**src/rtl/mem_port_arbiter_if.sv**
```systemverilog
// Requester-side memory port: request/address/data toward the arbiter, ack/read data back.
// The requester uses the master modport and the arbiter uses the slave modport.
interface mem_port_arbiter_if #(
    parameter int ADDR_W = 9,
    parameter int DATA_W = 32
);
    logic              req;
    logic              we;
    logic [ADDR_W-1:0] addr;
    logic [DATA_W-1:0] wdata;
    logic              ack;
    logic [DATA_W-1:0] rdata;

    modport master (output req, output we, output addr, output wdata,
                    input  ack, input  rdata);
    modport slave  (input  req, input  we, input  addr, input  wdata,
                    output ack, output rdata);
endinterface

```
**src/rtl/mem_port_arbiter.sv**
```systemverilog
// Two-port (CPU/DMA) arbiter in front of a single-port RAM with RAM_LAT read latency.
// ARB_ROUND_ROBIN_EN selects round-robin tie-breaking; otherwise the CPU always wins ties.
module mem_port_arbiter #(
    parameter int ADDR_W  = 9,
    parameter int DATA_W  = 32,
    parameter int RAM_LAT = 1
) (
    input  logic              clk,
    input  logic              rst_n,
    mem_port_arbiter_if.slave cpu_if,
    mem_port_arbiter_if.slave dma_if,
    output logic              ram_en_o,
    output logic              ram_we_o,
    output logic [ADDR_W-1:0] ram_addr_o,
    output logic [DATA_W-1:0] ram_wdata_o,
    input  logic [DATA_W-1:0] ram_rdata_i,
    output logic              busy_o,
    output logic              owner_o
);
    // state  | meaning
    // IDLE   | arbitrate; latch the winner's request on the grant edge
    // ACCESS | ram_en pulse, ram_we = latched we
    // WAIT   | RAM_LAT cycles; read data captured on the last edge
    // ACK    | owner's ack pulse
    typedef enum logic [1:0] {S_IDLE, S_ACCESS, S_WAIT, S_ACK} state_t;

    localparam logic [2:0] LAT_M1 = 3'(RAM_LAT - 1);

    state_t            state_q;
    logic [2:0]        cnt_q;
    logic              we_q;
    logic              owner_q;
    logic              ram_en_q;
    logic              ram_we_q;
    logic              busy_q;
    logic              cpu_ack_q;
    logic              dma_ack_q;
    logic [ADDR_W-1:0] ram_addr_q;
    logic [DATA_W-1:0] ram_wdata_q;
    logic [DATA_W-1:0] cpu_rdata_q;
    logic [DATA_W-1:0] dma_rdata_q;
    logic              pick_dma_d;
`ifdef ARB_ROUND_ROBIN_EN
    logic              granted_q;
`endif

    always_comb begin
        pick_dma_d = 1'b0;
        if (!cpu_if.req) begin
            pick_dma_d = dma_if.req;
        end
`ifdef ARB_ROUND_ROBIN_EN
        // granted_q keeps the first tie after reset with the CPU
        else begin
            pick_dma_d = dma_if.req & granted_q & ~owner_q;
        end
`endif
    end

    always_ff @(posedge clk or negedge rst_n) begin
        if (!rst_n) begin
            state_q     <= S_IDLE;
            cnt_q       <= '0;
            we_q        <= 1'b0;
            owner_q     <= 1'b0;
            ram_en_q    <= 1'b0;
            ram_we_q    <= 1'b0;
            busy_q      <= 1'b0;
            cpu_ack_q   <= 1'b0;
            dma_ack_q   <= 1'b0;
            ram_addr_q  <= '0;
            ram_wdata_q <= '0;
            cpu_rdata_q <= '0;
            dma_rdata_q <= '0;
`ifdef ARB_ROUND_ROBIN_EN
            granted_q   <= 1'b0;
`endif
        end else begin
            ram_en_q  <= 1'b0;
            ram_we_q  <= 1'b0;
            cpu_ack_q <= 1'b0;
            dma_ack_q <= 1'b0;
            case (state_q)
                S_IDLE: begin
                    if (cpu_if.req || dma_if.req) begin
                        owner_q     <= pick_dma_d;
                        we_q        <= pick_dma_d ? dma_if.we    : cpu_if.we;
                        ram_we_q    <= pick_dma_d ? dma_if.we    : cpu_if.we;
                        ram_addr_q  <= pick_dma_d ? dma_if.addr  : cpu_if.addr;
                        ram_wdata_q <= pick_dma_d ? dma_if.wdata : cpu_if.wdata;
                        ram_en_q    <= 1'b1;
                        busy_q      <= 1'b1;
                        state_q     <= S_ACCESS;
`ifdef ARB_ROUND_ROBIN_EN
                        granted_q   <= 1'b1;
`endif
                    end
                end
                S_ACCESS: begin
                    cnt_q   <= LAT_M1;
                    state_q <= S_WAIT;
                end
                S_WAIT: begin
                    if (cnt_q == 3'd0) begin
                        if (!we_q && owner_q)  dma_rdata_q <= ram_rdata_i;
                        if (!we_q && !owner_q) cpu_rdata_q <= ram_rdata_i;
                        dma_ack_q <= owner_q;
                        cpu_ack_q <= ~owner_q;
                        state_q   <= S_ACK;
                    end else begin
                        cnt_q <= cnt_q - 3'd1;
                    end
                end
                S_ACK: begin
                    busy_q  <= 1'b0;
                    state_q <= S_IDLE;
                end
                default: state_q <= S_IDLE;
            endcase
        end
    end

    assign ram_en_o     = ram_en_q;
    assign ram_we_o     = ram_we_q;
    assign ram_addr_o   = ram_addr_q;
    assign ram_wdata_o  = ram_wdata_q;
    assign busy_o       = busy_q;
    assign owner_o      = owner_q;
    assign cpu_if.ack   = cpu_ack_q;
    assign cpu_if.rdata = cpu_rdata_q;
    assign dma_if.ack   = dma_ack_q;
    assign dma_if.rdata = dma_rdata_q;
endmodule

```
**src/flat_wrapper.sv**
```systemverilog
// flat-port wrapper written by rule: the top's interface ports become plain ports
module mem_port_arbiter_flat 
#(
    parameter int ADDR_W  = 9,
    parameter int DATA_W  = 32,
    parameter int RAM_LAT = 1
)
  (clk, rst_n, ram_en_o, ram_we_o, ram_addr_o, ram_wdata_o, ram_rdata_i, busy_o, owner_o, cpu_if_req, cpu_if_we, cpu_if_addr, cpu_if_wdata, cpu_if_ack, cpu_if_rdata, dma_if_req, dma_if_we, dma_if_addr, dma_if_wdata, dma_if_ack, dma_if_rdata);
  mem_port_arbiter_if #(.ADDR_W(ADDR_W), .DATA_W(DATA_W)) cpu_if_i ();
  mem_port_arbiter_if #(.ADDR_W(ADDR_W), .DATA_W(DATA_W)) dma_if_i ();
  input  logic clk;
  input  logic rst_n;
  output logic ram_en_o;
  output logic ram_we_o;
  output logic [ADDR_W-1:0] ram_addr_o;
  output logic [DATA_W-1:0] ram_wdata_o;
  input  logic [DATA_W-1:0] ram_rdata_i;
  output logic busy_o;
  output logic owner_o;
  input wire logic [$bits(cpu_if_i.req)-1:0] cpu_if_req;
  input wire logic [$bits(cpu_if_i.we)-1:0] cpu_if_we;
  input wire logic [$bits(cpu_if_i.addr)-1:0] cpu_if_addr;
  input wire logic [$bits(cpu_if_i.wdata)-1:0] cpu_if_wdata;
  output wire logic [$bits(cpu_if_i.ack)-1:0] cpu_if_ack;
  output wire logic [$bits(cpu_if_i.rdata)-1:0] cpu_if_rdata;
  input wire logic [$bits(dma_if_i.req)-1:0] dma_if_req;
  input wire logic [$bits(dma_if_i.we)-1:0] dma_if_we;
  input wire logic [$bits(dma_if_i.addr)-1:0] dma_if_addr;
  input wire logic [$bits(dma_if_i.wdata)-1:0] dma_if_wdata;
  output wire logic [$bits(dma_if_i.ack)-1:0] dma_if_ack;
  output wire logic [$bits(dma_if_i.rdata)-1:0] dma_if_rdata;
  assign cpu_if_i.req = cpu_if_req;
  assign cpu_if_i.we = cpu_if_we;
  assign cpu_if_i.addr = cpu_if_addr;
  assign cpu_if_i.wdata = cpu_if_wdata;
  assign cpu_if_ack = cpu_if_i.ack;
  assign cpu_if_rdata = cpu_if_i.rdata;
  assign dma_if_i.req = dma_if_req;
  assign dma_if_i.we = dma_if_we;
  assign dma_if_i.addr = dma_if_addr;
  assign dma_if_i.wdata = dma_if_wdata;
  assign dma_if_ack = dma_if_i.ack;
  assign dma_if_rdata = dma_if_i.rdata;
  mem_port_arbiter #(.ADDR_W(ADDR_W), .DATA_W(DATA_W), .RAM_LAT(RAM_LAT)) u_core (.clk(clk), .rst_n(rst_n), .cpu_if(cpu_if_i), .dma_if(dma_if_i), .ram_en_o(ram_en_o), .ram_we_o(ram_we_o), .ram_addr_o(ram_addr_o), .ram_wdata_o(ram_wdata_o), .ram_rdata_i(ram_rdata_i), .busy_o(busy_o), .owner_o(owner_o));
endmodule
```
**config.mk**
```make
export PLATFORM = asap7
export DESIGN_NAME = mem_port_arbiter_flat
export DESIGN_NICKNAME = d
export VERILOG_FILES = /design/src/rtl/mem_port_arbiter_if.sv /design/src/rtl/mem_port_arbiter.sv /design/src/flat_wrapper.sv
export SDC_FILE = /design/constraint.sdc
export NUM_CORES = 1
export LEC_CHECK = 0
export ABC_AREA = 1
export BUFFER_PORTS_ARGS = -buffer_cell BUFx3_ASAP7_75t_R
export CORE_MARGIN = 2
export CORE_UTILIZATION = 40
export CORNER = BC
export CTS_CLUSTER_DIAMETER = 50
export CTS_CLUSTER_SIZE = 25
export DETAILED_ROUTE_END_ITERATION = 10
export GPL_ROUTABILITY_DRIVEN = 0
export PLACE_DENSITY = 0.72
export SKIP_LAST_GASP = 1
export SYNTH_ARGS = -nofsm -noshare
export SYNTH_HDL_FRONTEND = slang
export SYNTH_SLANG_ARGS = --single-unit
export TNS_END_PERCENT = 50
```
**constraint.sdc**
```tcl
# times in ps, capacitances in fF
create_clock -name clk -period 240 [get_ports clk]
set_input_delay 48 -clock clk [delete_from_list [all_inputs] [get_ports clk]]
set_output_delay 48 -clock clk [all_outputs]
set_load 5 [all_outputs]
```
# ---- Yosys cells after proc, flatten, opt, wreduce, memory -nomap -nowiden
# Index checks and enable logic that the tools add are counted.
# W data, S select, Z words.
dict set report totals {
  elab_cells 55
  output_inout_bits 111
  ff_bits 117
  input_bits 120
}
dict set report op_classes {
  n_addsub 1
  reduce_logical 15
  bitwise_logic 1
  mux 19
  n_eq_ne 6
}
# op n
set op_table {}
lappend op_table {{$mux W32} 1}
lappend op_table {{$mux W1} 11}
lappend op_table {{$mux W9} 1}
lappend op_table {{$pmux W2 S4} 1}
lappend op_table {{$reduce_and A2 Y1} 4}
lappend op_table {{$pmux W3 S2} 1}
lappend op_table {{$reduce_and A3 Y1} 2}
lappend op_table {{$eq A2 B2 Y1 const B} 2}
lappend op_table {{$mux W2} 2}
lappend op_table {{$ne A2 B1 Y1 const B} 2}
lappend op_table {{$reduce_bool A2 Y1} 2}
lappend op_table {{$logic_not A3 Y1} 1}
lappend op_table {{$mux W3} 1}
lappend op_table {{$sub A3 B1 Y3 const B} 1}
lappend op_table {{$eq A2 B1 Y1 const B} 1}
lappend op_table {{$logic_and A1 B1 Y1} 2}
lappend op_table {{$logic_not A1 Y1} 2}
lappend op_table {{$logic_not A2 Y1} 1}
lappend op_table {{$ne A2 B2 Y1 const B} 1}
lappend op_table {{$pmux W1 S2} 1}
lappend op_table {{$logic_or A1 B1 Y1} 1}
lappend op_table {{$not A1 Y1} 1}

# ---- Logic depth before layout (Yosys ltp)
# Gate-level depths: netlist of the first run.
dict set report depth {
  ltp_word 4
  depth_mapped 7
  ltp_nobuf 6
}

# ---- Worst setup path after synthesis of the first run
# No wires, ideal clock.
dict set report synth_path {
  path_type {reg2reg}
  from {register u_core.cnt_q[0]}
  to {register u_core.dma_rdata_q[10], in the netlist u_core.dma_if.rdata[10]}
  synth_period_minus_slack_ps 172.7
  setup_time_ps 14.9
  stages_incl_launch_ff 7
  required_time_ps 225.1
  n_path_buf 1
  arrival_time_ps 157.8
  path_slack_ps 67.3
  cell_sequence {DFFASRHQNx1 -> NAND2x2 -> NOR2x2 -> NAND3x2 -> BUFx6f -> NOR2x1 -> NOR2x1}
}
dict set report synth_between {
  elab_chain_len 2
}
# element line
set synth_lines {}
lappend synth_lines {{start, declared} mem_port_arbiter.sv:30} ;# logic [2:0] cnt_q;
lappend synth_lines {{start signal, assigned} mem_port_arbiter.sv:111} ;# cnt_q <= cnt_q - 3'd1;
lappend synth_lines {{$logic_not A3 Y1} mem_port_arbiter.sv:104} ;# if (cnt_q == 3'd0) begin
lappend synth_lines {{$reduce_and A3 Y1 (no line)} --}
lappend synth_lines {{end signal, assigned} mem_port_arbiter.sv:105} ;# if (!we_q && owner_q) dma_rdata_q <= ram_rdata_i;
lappend synth_lines {{end, declared} mem_port_arbiter.sv:41} ;# logic [DATA_W-1:0] dma_rdata_q;
# No other way between the ends.
# A chain may end at the register's enable or synchronous reset.

# ---- Worst setup path in the final report of the first run
dict set report layout_path {
  from {register u_core.state_q[0]}
  to {register u_core.ram_wdata_q[15], in the netlist u_core.ram_wdata_o[15]}
}
dict set report layout_between {
  elab_chain_len 2
}
# element line
set layout_lines {}
lappend layout_lines {{start, declared} mem_port_arbiter.sv:29} ;# state_t state_q;
lappend layout_lines {{start signal, assigned} mem_port_arbiter.sv:62} ;# state_q <= S_IDLE;
lappend layout_lines {{start signal, assigned} mem_port_arbiter.sv:93} ;# state_q <= S_ACCESS;
lappend layout_lines {{start signal, assigned} mem_port_arbiter.sv:101} ;# state_q <= S_WAIT;
lappend layout_lines {{$logic_not A2 Y1} mem_port_arbiter.sv:83} ;# case (state_q)
lappend layout_lines {{$reduce_and A2 Y1 (no line)} --}
lappend layout_lines {{end signal, assigned} mem_port_arbiter.sv:90} ;# ram_wdata_q <= pick_dma_d ? dma_if.wdata : cpu_if.wdata;
lappend layout_lines {{end, declared} mem_port_arbiter.sv:39} ;# logic [DATA_W-1:0] ram_wdata_q;
# No other way between the ends.

==> results of run 1 <==
==> final cells by class <==
type,count,area (µm²)
clock buffers,23,4.37
clock inverters,9,0.802
fillers,1203,96.4
inverters,120,5.34
multi-input cells,348,39.8
flip-flops and latches,117,44.4
well taps,112,3.27
tie cells,117,5.12
repair buffers,371,31.6
==> Yosys cell counts, drive strengths merged (2+ instances only) <==
library cell / instances
BUF: 42
AND2: 2
NAND3: 36
AOI21: 33
DFFASRHQN: 117
NOR2: 113
OAI21: 75
AO21: 3
OAI22: 43
INV: 120
NAND2: 40
==> logic make-up (layout without fill, tap and decap cells) <==
| logic type | after synthesis | after routing | share of synthesized area, % |
|---|---|---|---|
| AOI/OAI and AO/OA | 155 | 155 | 20.4 |
| buffers and inverters | 162 | 523 | 10.6 |
| xor gates and xnor gates | 1 | 1 | 0.170 |
| other | 1 | 117 | 0.0465 |
| and+or+nand+nor | 192 | 192 | 21.6 |
| DFF | 117 | 117 | 47.1 |
==> worst max path at each step <==
stage / start / endpoint / slack [ps] / cells after the start
floorplan: u_core.cnt_q[0] / u_core.dma_if.rdata[10] / 67 / 6
global placement: u_core.cnt_q[0] / u_core.cpu_if.rdata[10] / 45 / 6
detailed placement: u_core.cnt_q[0] / u_core.dma_if.rdata[5] / 42 / 6
CTS: u_core.owner_o / owner_o / 32 / 2
global route: u_core.state_q[0] / u_core.ram_wdata_o[10] / 26 / 6
finish: u_core.state_q[0] / u_core.ram_wdata_o[15] / 26 / 5
==> where the power goes <==
part,switching [mW],internal [mW],leakage [nW],total (mW)
clock,0.336,0.523,4.69,0.859
combinational,1.88,1.17,46.7,3.06
sequential,0.197,1.27,13.6,1.47
==> per-stage QoR <==
stage	cells	util, %	power [mW]	hold WS [ps]	setup slack [ps]
final	1217	58.3	5.39	0.997	26.0
after global routing	1217	58.3	5.57	0.158	26.4
after CTS	1214	58.2	5.42	0.0488	31.6
after detailed placement	1071	52.4	4.36	38.8	41.6
after global placement	1071	52.4	4.35	38.9	44.7
after floorplan	744	-	3.60	31.1	67.3
==> worst max-delay path: cells and delay by family, from the launching register on <==
family                 cells  cell delay, ps
buffers and inverters      2              42
and+or+nand+nor            2              38
DFF                        1              63
AOI/OAI and AO/OA          1              25
==> placed cells by master, fill, tap and decap left out, types with 2 or more instances in the layout <==
master / n
NAND3x1: 33
BUFx6f: 13
INVx2: 4
INVx1: 115
INVx3: 3
BUFx3: 244
NAND2x1: 38
DFFASRHQNx1: 117
NAND3x2: 3
INVx4: 4
BUFx8: 4
TIEHIx1: 117
BUFx10: 16
AO21x1: 3
OAI21x1: 75
NOR2x1: 106
AND2x2: 2
NAND2x2: 2
INVx5: 3
OAI22x1: 43
AOI21x1: 33
NOR2x2: 7
BUFx2: 115
==> sequential cells by signal (all words and copies together) (netlist names) <==
signal and cells:
u_core.cpu_if.rdata 32, u_core.cnt_q 3, u_core.owner_o 1, u_core.ram_wdata_o 32
u_core.dma_if.ack 1, u_core.ram_addr_o 9, u_core.busy_o 1, u_core.dma_if.rdata 32
u_core.we_q 1, u_core.ram_en_o 1, u_core.cpu_if.ack 1, u_core.state_q 2
u_core.ram_we_o 1
==> routing by layer <==
layer | track usage (%) | part of all wire (%) | up-vias
M3 | 16.3 | 49 | 416
M5 | 4.03 | 9.4 | 2
M4 | 2.94 | 8.7 | 200
M2 | 15.3 | 33 | 3845
M1 | - | - | 2776
M7 | 0 | 0 | -
M6 | 0 | 0 | 0
==> reports/metrics.yaml, run 1 <==
drv_slew: 0
cts_buffers: 17
slew_headroom_pct: 55.3
ys_ff_latch: 117
yosys.area.top_type_share_pct: 47.1
yosys-top-cells-area: "DFFASRHQNx1, NOR2x1, OAI21x1"
drt-m2-wl_um: 795
cts-htree-levels: 4
path_cells: "NAND2x1, NOR2x2, BUFx6f, OAI22x1, BUFx2"
synthesis.area_um2: 94.2
r2r_start: "u_core.state_q[0]"
clk_pin_slew_ps: 12
die_area_um2: 374
critPathRequiredTime_ps: 286
arrival_ps: 260
ant_nets: 0
rsz0062_at_grt: "false"
skew_ps: 3.27
cts_tree: "built"
netlist_instances: 628
m4WireLength_um: 212
grt_pass1_vias: 6998
clockBufferDepth: 2
insertion_delay_ps: 60
worstMarginPinSlew_ps: 143
power_density_nw_per_um2: 40000
gr-total-overflow: 0
crit_fanout: 36
worstSetupPathType: "reg -> reg"
area_growth_pct: 43.0
core-area_um2: 231
cts_resized: 0
cts_setup_buffers: 0
drv_cap: 0
min_period_ps: 214
placed_area_um2: 121
drive_gt1_share_pct: 38.4
final_area_um2: 135
min_path_type: "in -> async"
syn_avg_cell_area_um2: 0.150
synth_ff_type: "DFFASRHQNx1"
dpl.hpwl_um: 1860
async_reset_ff_share_pct: 100
ys_seq_area_share_pct: 47.1
die_x_um: 19.3
p_leak_nw: 65.1
cp-start-kind: "flop"
io_pins: 231
grt_usage_pct: 7.87
final-hold-violation-count: 0
hold_buffers: 111
drc: 0
cts.sinks: 117
setup_viol: 0
reg2regPathDepth: 5
cts-root-buf: "BUFx4"
wire_per_inst_um: 2.00
fin_crit_sh_pct: 89.2
crit_path_max_incr_delay_ps: 63
status: "completed"
num_vias: 7239
yosys.area.top_type: "DFFASRHQNx1"
via_per_inst: 5.95
antennaDiodeCount: 0
max_freq_mhz: 4670
routed-wl-m3_um: 1200
setup-tns-final_ps: 0
drtIter0Drc: 152
portBuffers: 230
grt_max_degree: 45
fp-row-count: 56
synth_warnings: 1
cp_slowest_cell: "DFFASRHQNx1"
ys_types: 24
finalWirelength_um: 2440
die_y_um: 19.3
worst_setup_path_end_kind: "flop"
r2r_setup_slack_ps: 26
nets: 1212
peakVddDrop_mv: 11.5
start_util_pct: 40.7
grt_pass1_wl_um: 3730
r2r-end: "u_core.ram_wdata_o[15]"
dr.pass1.iters: 4
Note: power is estimated with default switching activity, not from simulation.
==> run 2: changes to the inputs <==
REMOVE_ABC_BUFFERS = 1   (was default)
==> reports/metrics.yaml, run 2 (same netlist as run 1, synthesis figures left out) <==
io_pins: 231  # unchanged
area_growth_pct: 43.7
portBuffers: 230  # unchanged
peakVddDrop_mv: 11.6  # +1.3%
final_cell_mix: "BUFx3, BUFx2, DFFASRHQNx1, TIEHIx1, INVx1"
reg2regPathDepth: 6  # +1
arrival_ps: 157  # -103 ps
cts-htree-levels: 4  # unchanged
worst_setup_path_end_kind: "output port"
p_int_mw: 3.07  # +3.4%
power_density_nw_per_um2: 40500  # +1.3%
hold_buffers: 108  # -2.7%
status: "completed"
skew_ps: 3.27  # -0.00451 ps
cp-start-kind: "flop"
grt_max_degree: 43  # -4.4%
drive_gt1_share_pct: 38.4  # unchanged
grt_pass1_vias: 6568  # -6.1%
crit_fanout: 4  # -89%
worstMarginPinSlew_ps: 175  # +32.0 ps
drt-m2-wl_um: 987  # +24%
dr.max_layer_used: "M5"
worstSetupPathType: "reg -> out"
die_y_um: 19.3  # unchanged
r2r-end: "u_core.cpu_if.rdata[22]"
fp-row-count: 56  # unchanged
critPathRequiredTime_ps: 192  # -94 ps
multiInputGateArea_um2: 39.8  # unchanged
cts-root-buf: "BUFx4"
setup_viol: 0  # unchanged
final_common_cell: "BUFx3"
cts_setup_buffers: 0  # unchanged
grt_usage_pct: 8.24  # +0.38 points
cts_buffers: 17  # unchanged
dr.pass1.iters: 4  # unchanged
min_path_type: "in -> async"
die_area_um2: 374  # unchanged
cts_tree: "built"
dpl.hpwl_um: 1930  # +3.8%
nets: 1212  # unchanged
cts.sinks: 117  # unchanged
start_util_pct: 40.7  # unchanged
critPathLaunch: "u_core.owner_o"
swShare_pct: 44.0  # -0.88 points
gr-total-overflow: 0  # unchanged
grt_pass1_wl_um: 3850  # +3.3%
combPwrFrac_pct: 56.1  # -0.6 points
p_leak_nw: 65.8  # +1.2%
cts_resized: 0  # unchanged
die_x_um: 19.3  # unchanged
via_per_inst: 6.06  # +1.8%
slew_headroom_pct: 45.3  # -10 points
num_vias: 7371  # +1.8%
p_clk_share_pct: 17.1  # +1.2 points
routed-wl-m3_um: 1030  # -14%
clockBufferDepth: 2  # unchanged
total_power_mw: 5.48  # +1.8%
pwr-share-seq_pct: 26.8  # -0.5 points
wire_per_inst_um: 2.12  # +5.7%
clk_pin_slew_ps: 11  # about the same
r2r_start: "u_core.state_q[1]"
p_sw_mw: 2.41  # -0.18%
max_freq_mhz: 4880  # +4.5%
drv_slew: 0  # unchanged
worstSetupEndpoint: "owner_o"
finalWirelength_um: 2580  # +5.7%
m4WireLength_um: 484  # +130%
nFillCells: 1161  # -3.5%
antennaDiodeCount: 0  # unchanged
ant_nets: 0  # unchanged
drv_cap: 0  # unchanged
min_period_ps: 205  # -9.20 ps
finish.utilization_pct: 58.5  # +0.28 points
core-area_um2: 231  # unchanged
insertion_delay_ps: 61  # about the same
drc: 0  # unchanged
seq_area_um2: 44.4  # unchanged
fin_crit_sh_pct: 85.3  # -3.8 points
r2r_setup_slack_ps: 41  # +15 ps
final-hold-violation-count: 0  # unchanged
setup-tns-final_ps: 0  # unchanged
rsz0062_at_grt: "false"
drtIter0Drc: 138  # -9.2%
run 2: cell types whose count changed in the layout (fill, tap and decap cells not counted), sizes merged:
cell,delta
BUF,+5
INV,-5
run 2: cell type report:
type,instances,area share [%]
multi-input cells,348,29.4
inverters,120,3.95
flip-flops and latches,117,32.8
tie cells,117,3.78
clock buffers,28,3.95
clock inverters,4,0.237
repair buffers,371,23.4
well taps,112,2.41
run 2: worst min-delay path by stage:
| stage | startpoint | endpoint | slack, ps |
|---|---|---|---|
| 2_1_floorplan | rst_n | u_core.busy_o | 31 |
| 3_3_place_gp | u_core.ram_wdata_o[16] | u_core.ram_wdata_o[16] | 39 |
| 3_5_place_dp | u_core.ram_wdata_o[13] | u_core.ram_wdata_o[13] | 39 |
| 4_1_cts | ram_rdata_i[5] | u_core.dma_if.rdata[5] | 0.2 |
| 5_1_grt | rst_n | u_core.ram_addr_o[1] | 2 |
| 6_report | rst_n | u_core.ram_addr_o[1] | 4 |
run 2: routing by layer:
metal  track usage [%]  vias to the layer above
M3                13.4                      574
M2                20.0                     3935
M4                5.69                       86
M1                   -                     2776
M6                   0                        0
M5                2.03                        0
M7                   0                        -
run 2: worst max-delay path: stages (launching register included):
cell and delay, ps:
DFFASRHQNx1 63, INVx3 13, BUFx3 18
run 2: power groups by stage:
stage / clock network [mW] / registers, mW / logic, mW
2_1_floorplan: 0 / 1.51 / 1.91
3_3_place_gp: 0 / 1.48 / 2.89
3_5_place_dp: 0 / 1.48 / 2.90
4_1_cts: 0.946 / 1.47 / 3.10
5_1_grt: 0.970 / 1.49 / 3.22
6_report: 0.937 / 1.47 / 3.08
run 2: per-stage QoR:
stage | setup slack [ps] | cells | instance area [µm²] | hold WS (ps)
final | 35.2 | 1217 | 135 | 4.45
after global routing | 29.2 | 1217 | 135 | 2.28
after CTS | 32.5 | 1210 | 135 | 0.223
after detailed placement | 45.4 | 1070 | 121 | 38.7
after global placement | 45.6 | 1070 | 121 | 38.7
after floorplan | -327 | 702 | 94.6 | 31.1
==> run 3: changes to the inputs <==
CORE_UTILIZATION = 53   (was 40)
GPL_TIMING_DRIVEN = 0   (was default)
PLACE_DENSITY = 0.89   (was 0.72)
==> reports/metrics.yaml, run 3 (same netlist as run 1, synthesis figures left out) <==
final_area_um2: 135  # +0.17%
insertion_delay_ps: 61  # about the same
grt_pass1_wl_um: 3980  # +3.2%
die_x_um: 17.3  # -10%
drv_cap: 0  # unchanged
drive_gt1_share_pct: 37.9  # -0.45 points
nets: 1204  # -0.66%
combPwrFrac_pct: 57.1  # +1.0 points
via_per_inst: 6.47  # +6.9%
critPathRequiredTime_ps: 285  # +93 ps
setup-tns-final_ps: 0  # unchanged
num_vias: 7724  # +4.8%
p_int_mw: 3.02  # -1.6%
r2r-end: "u_core.ram_wdata_o[30]"
dp_slack_ps: -95.4  # -141 ps
start_util_pct: 54.9  # +14 points
hold_slack_ps: 2.56  # -1.89 ps
final_cell_mix: "BUFx3, DFFASRHQNx1, TIEHIx1"
drtIter0Drc: 141  # +2.2%
io_pins: 231  # unchanged
clk_pin_slew_ps: 11  # about the same
cp-start-kind: "flop"
worstMarginPinSlew_ps: 208  # +33.3 ps
clockBufferDepth: 2  # unchanged
max_freq_mhz: 4220  # -14%
arrival_ps: 282  # +125 ps
grt_max_degree: 51  # +19%
die_y_um: 17.3  # -10%
worstSetupPathType: "reg -> reg"
cts.sinks: 117  # unchanged
crit_fanout: 30  # +26
cts_tree: "built"
p_leak_nw: 66.1  # +0.46%
min_path_type: "in -> async"
min_period_ps: 237  # +32.3 ps
drv_slew: 0  # unchanged
rsz0062_at_grt: "false"
pwr-share-seq_pct: 26.7  # about the same
fin_crit_sh_pct: 98.8  # +13 points
r2r_setup_slack_ps: 3  # -38 ps
setup_viol: 0  # unchanged
cts-root-buf: "BUFx4"
final-hold-violation-count: 0  # unchanged
swShare_pct: 44.9  # +0.93 points
r2r_start: "u_core.state_q[0]"
gr-total-overflow: 0  # unchanged
peakVddDrop_mv: 10.7  # -7.9%
setup_slack_ps: 2.94  # -32.3 ps
worst_setup_path_end_kind: "flop"
p_clk_share_pct: 16.2  # -0.9 points
skew_ps: 3.64  # +0.376 ps
dr.pass1.iters: 4  # unchanged
reg2regPathDepth: 8  # +2
area_growth_pct: 43.9
wire_per_inst_um: 2.38  # +12%
die_area_um2: 300  # -20%
power_density_nw_per_um2: 40500  # about the same
status: "completed"
multiInputGateArea_um2: 40.2  # +0.95%
slew_headroom_pct: 34.9  # -10 points
final_common_cell: "BUFx3"
seq_area_um2: 44.4  # unchanged
dpl.hpwl_um: 1840  # -5.1%
placed_area_um2: 121  # -0.37%
core-area_um2: 171  # -26%
p_sw_mw: 2.47  # +2.2%
nFillCells: 725  # -38%
finalWirelength_um: 2840  # +10%
grt_usage_pct: 10.5  # +2.2 points
cts_buffers: 17  # unchanged
antennaDiodeCount: 0  # unchanged
total_power_mw: 5.49  # +0.10%
portBuffers: 230  # unchanged
grt_pass1_vias: 6939  # +5.6%
fp-row-count: 48  # -14%
cts-htree-levels: 4  # unchanged
drc: 0  # unchanged
ant_nets: 0  # unchanged
## run 3: cell count changes in the layout (fill, tap and decap cells not counted), sizes merged
cell / before / now
NAND3: 36 / 37
NOR2: 113 / 114
INV: 124 / 126
BUF: 399 / 387
## run 3: per-stage QoR
step           utilization, %  instances
6_report                 79.0       1193
5_1_grt                  79.0       1193
4_1_cts                  77.9       1173
3_5_place_dp             70.4       1039
3_3_place_gp             68.5       1028
2_1_floorplan               -        702
## run 3: what timing repair did
action,in CTS,in global routing
setup buffers,0,6
hold buffers,102,12
endpoints found under the hold margin,99,11
resized for setup,2,2
gates cloned,0,2
pin swaps,0,2
endpoints found under the setup margin,43,58
## run 3: worst max-delay path by stage
stage | cells past startpoint | end | start | slack, ps
2_1_floorplan | 3 | u_core.cpu_if.rdata[0] | u_core.we_q | -327
3_3_place_gp | 3 | u_core.cpu_if.rdata[27] | u_core.we_q | -444
3_5_place_dp | 6 | u_core.ram_wdata_o[3] | cpu_if_req | -95
4_1_cts | 7 | u_core.ram_wdata_o[31] | cpu_if_req | 2
5_1_grt | 5 | u_core.cpu_if.rdata[8] | u_core.cnt_q[0] | 2
6_report | 8 | u_core.ram_wdata_o[30] | u_core.state_q[0] | 3
## run 3: cell type report
type	instances	share of cell area [%]
timing repair buffer	361	23.8
clock inverter	6	0.323
inverter	120	3.98
tap	96	2.07
tie	117	3.78
multi-input combinational	350	29.7
sequential	117	32.7
clock buffer	26	3.63
## run 3: critical path, stage by stage (launching register included)
cell and delay (ps):
DFFASRHQNx1 42, BUFx6f 17, NAND2x1 10, NOR2x2 18, BUFx16f 26, BUFx16f 25
BUFx16f 24, OAI21x1 16, OAI22x1 13
## run 3: power groups by stage
| stage | clock [mW] | combinational (mW) | sequential, mW |
|---|---|---|---|
| final | 0.889 | 3.14 | 1.46 |
| after global routing | 0.919 | 3.25 | 1.48 |
| after CTS | 0.890 | 3.04 | 1.48 |
| after detailed placement | 0 | 2.96 | 1.50 |
| after global placement | 0 | 2.62 | 1.51 |
| after floorplan | 0 | 1.91 | 1.51 |
## run 3: per-layer routing
layer	routed length [µm]	global-route usage, %	vias to the layer above
M2	932	22.4	4107
M7	0	0	-
M6	0	0	0
M4	464	6.10	105
M1	-	-	2762
M3	1320	19.9	750
M5	118	3.12	0
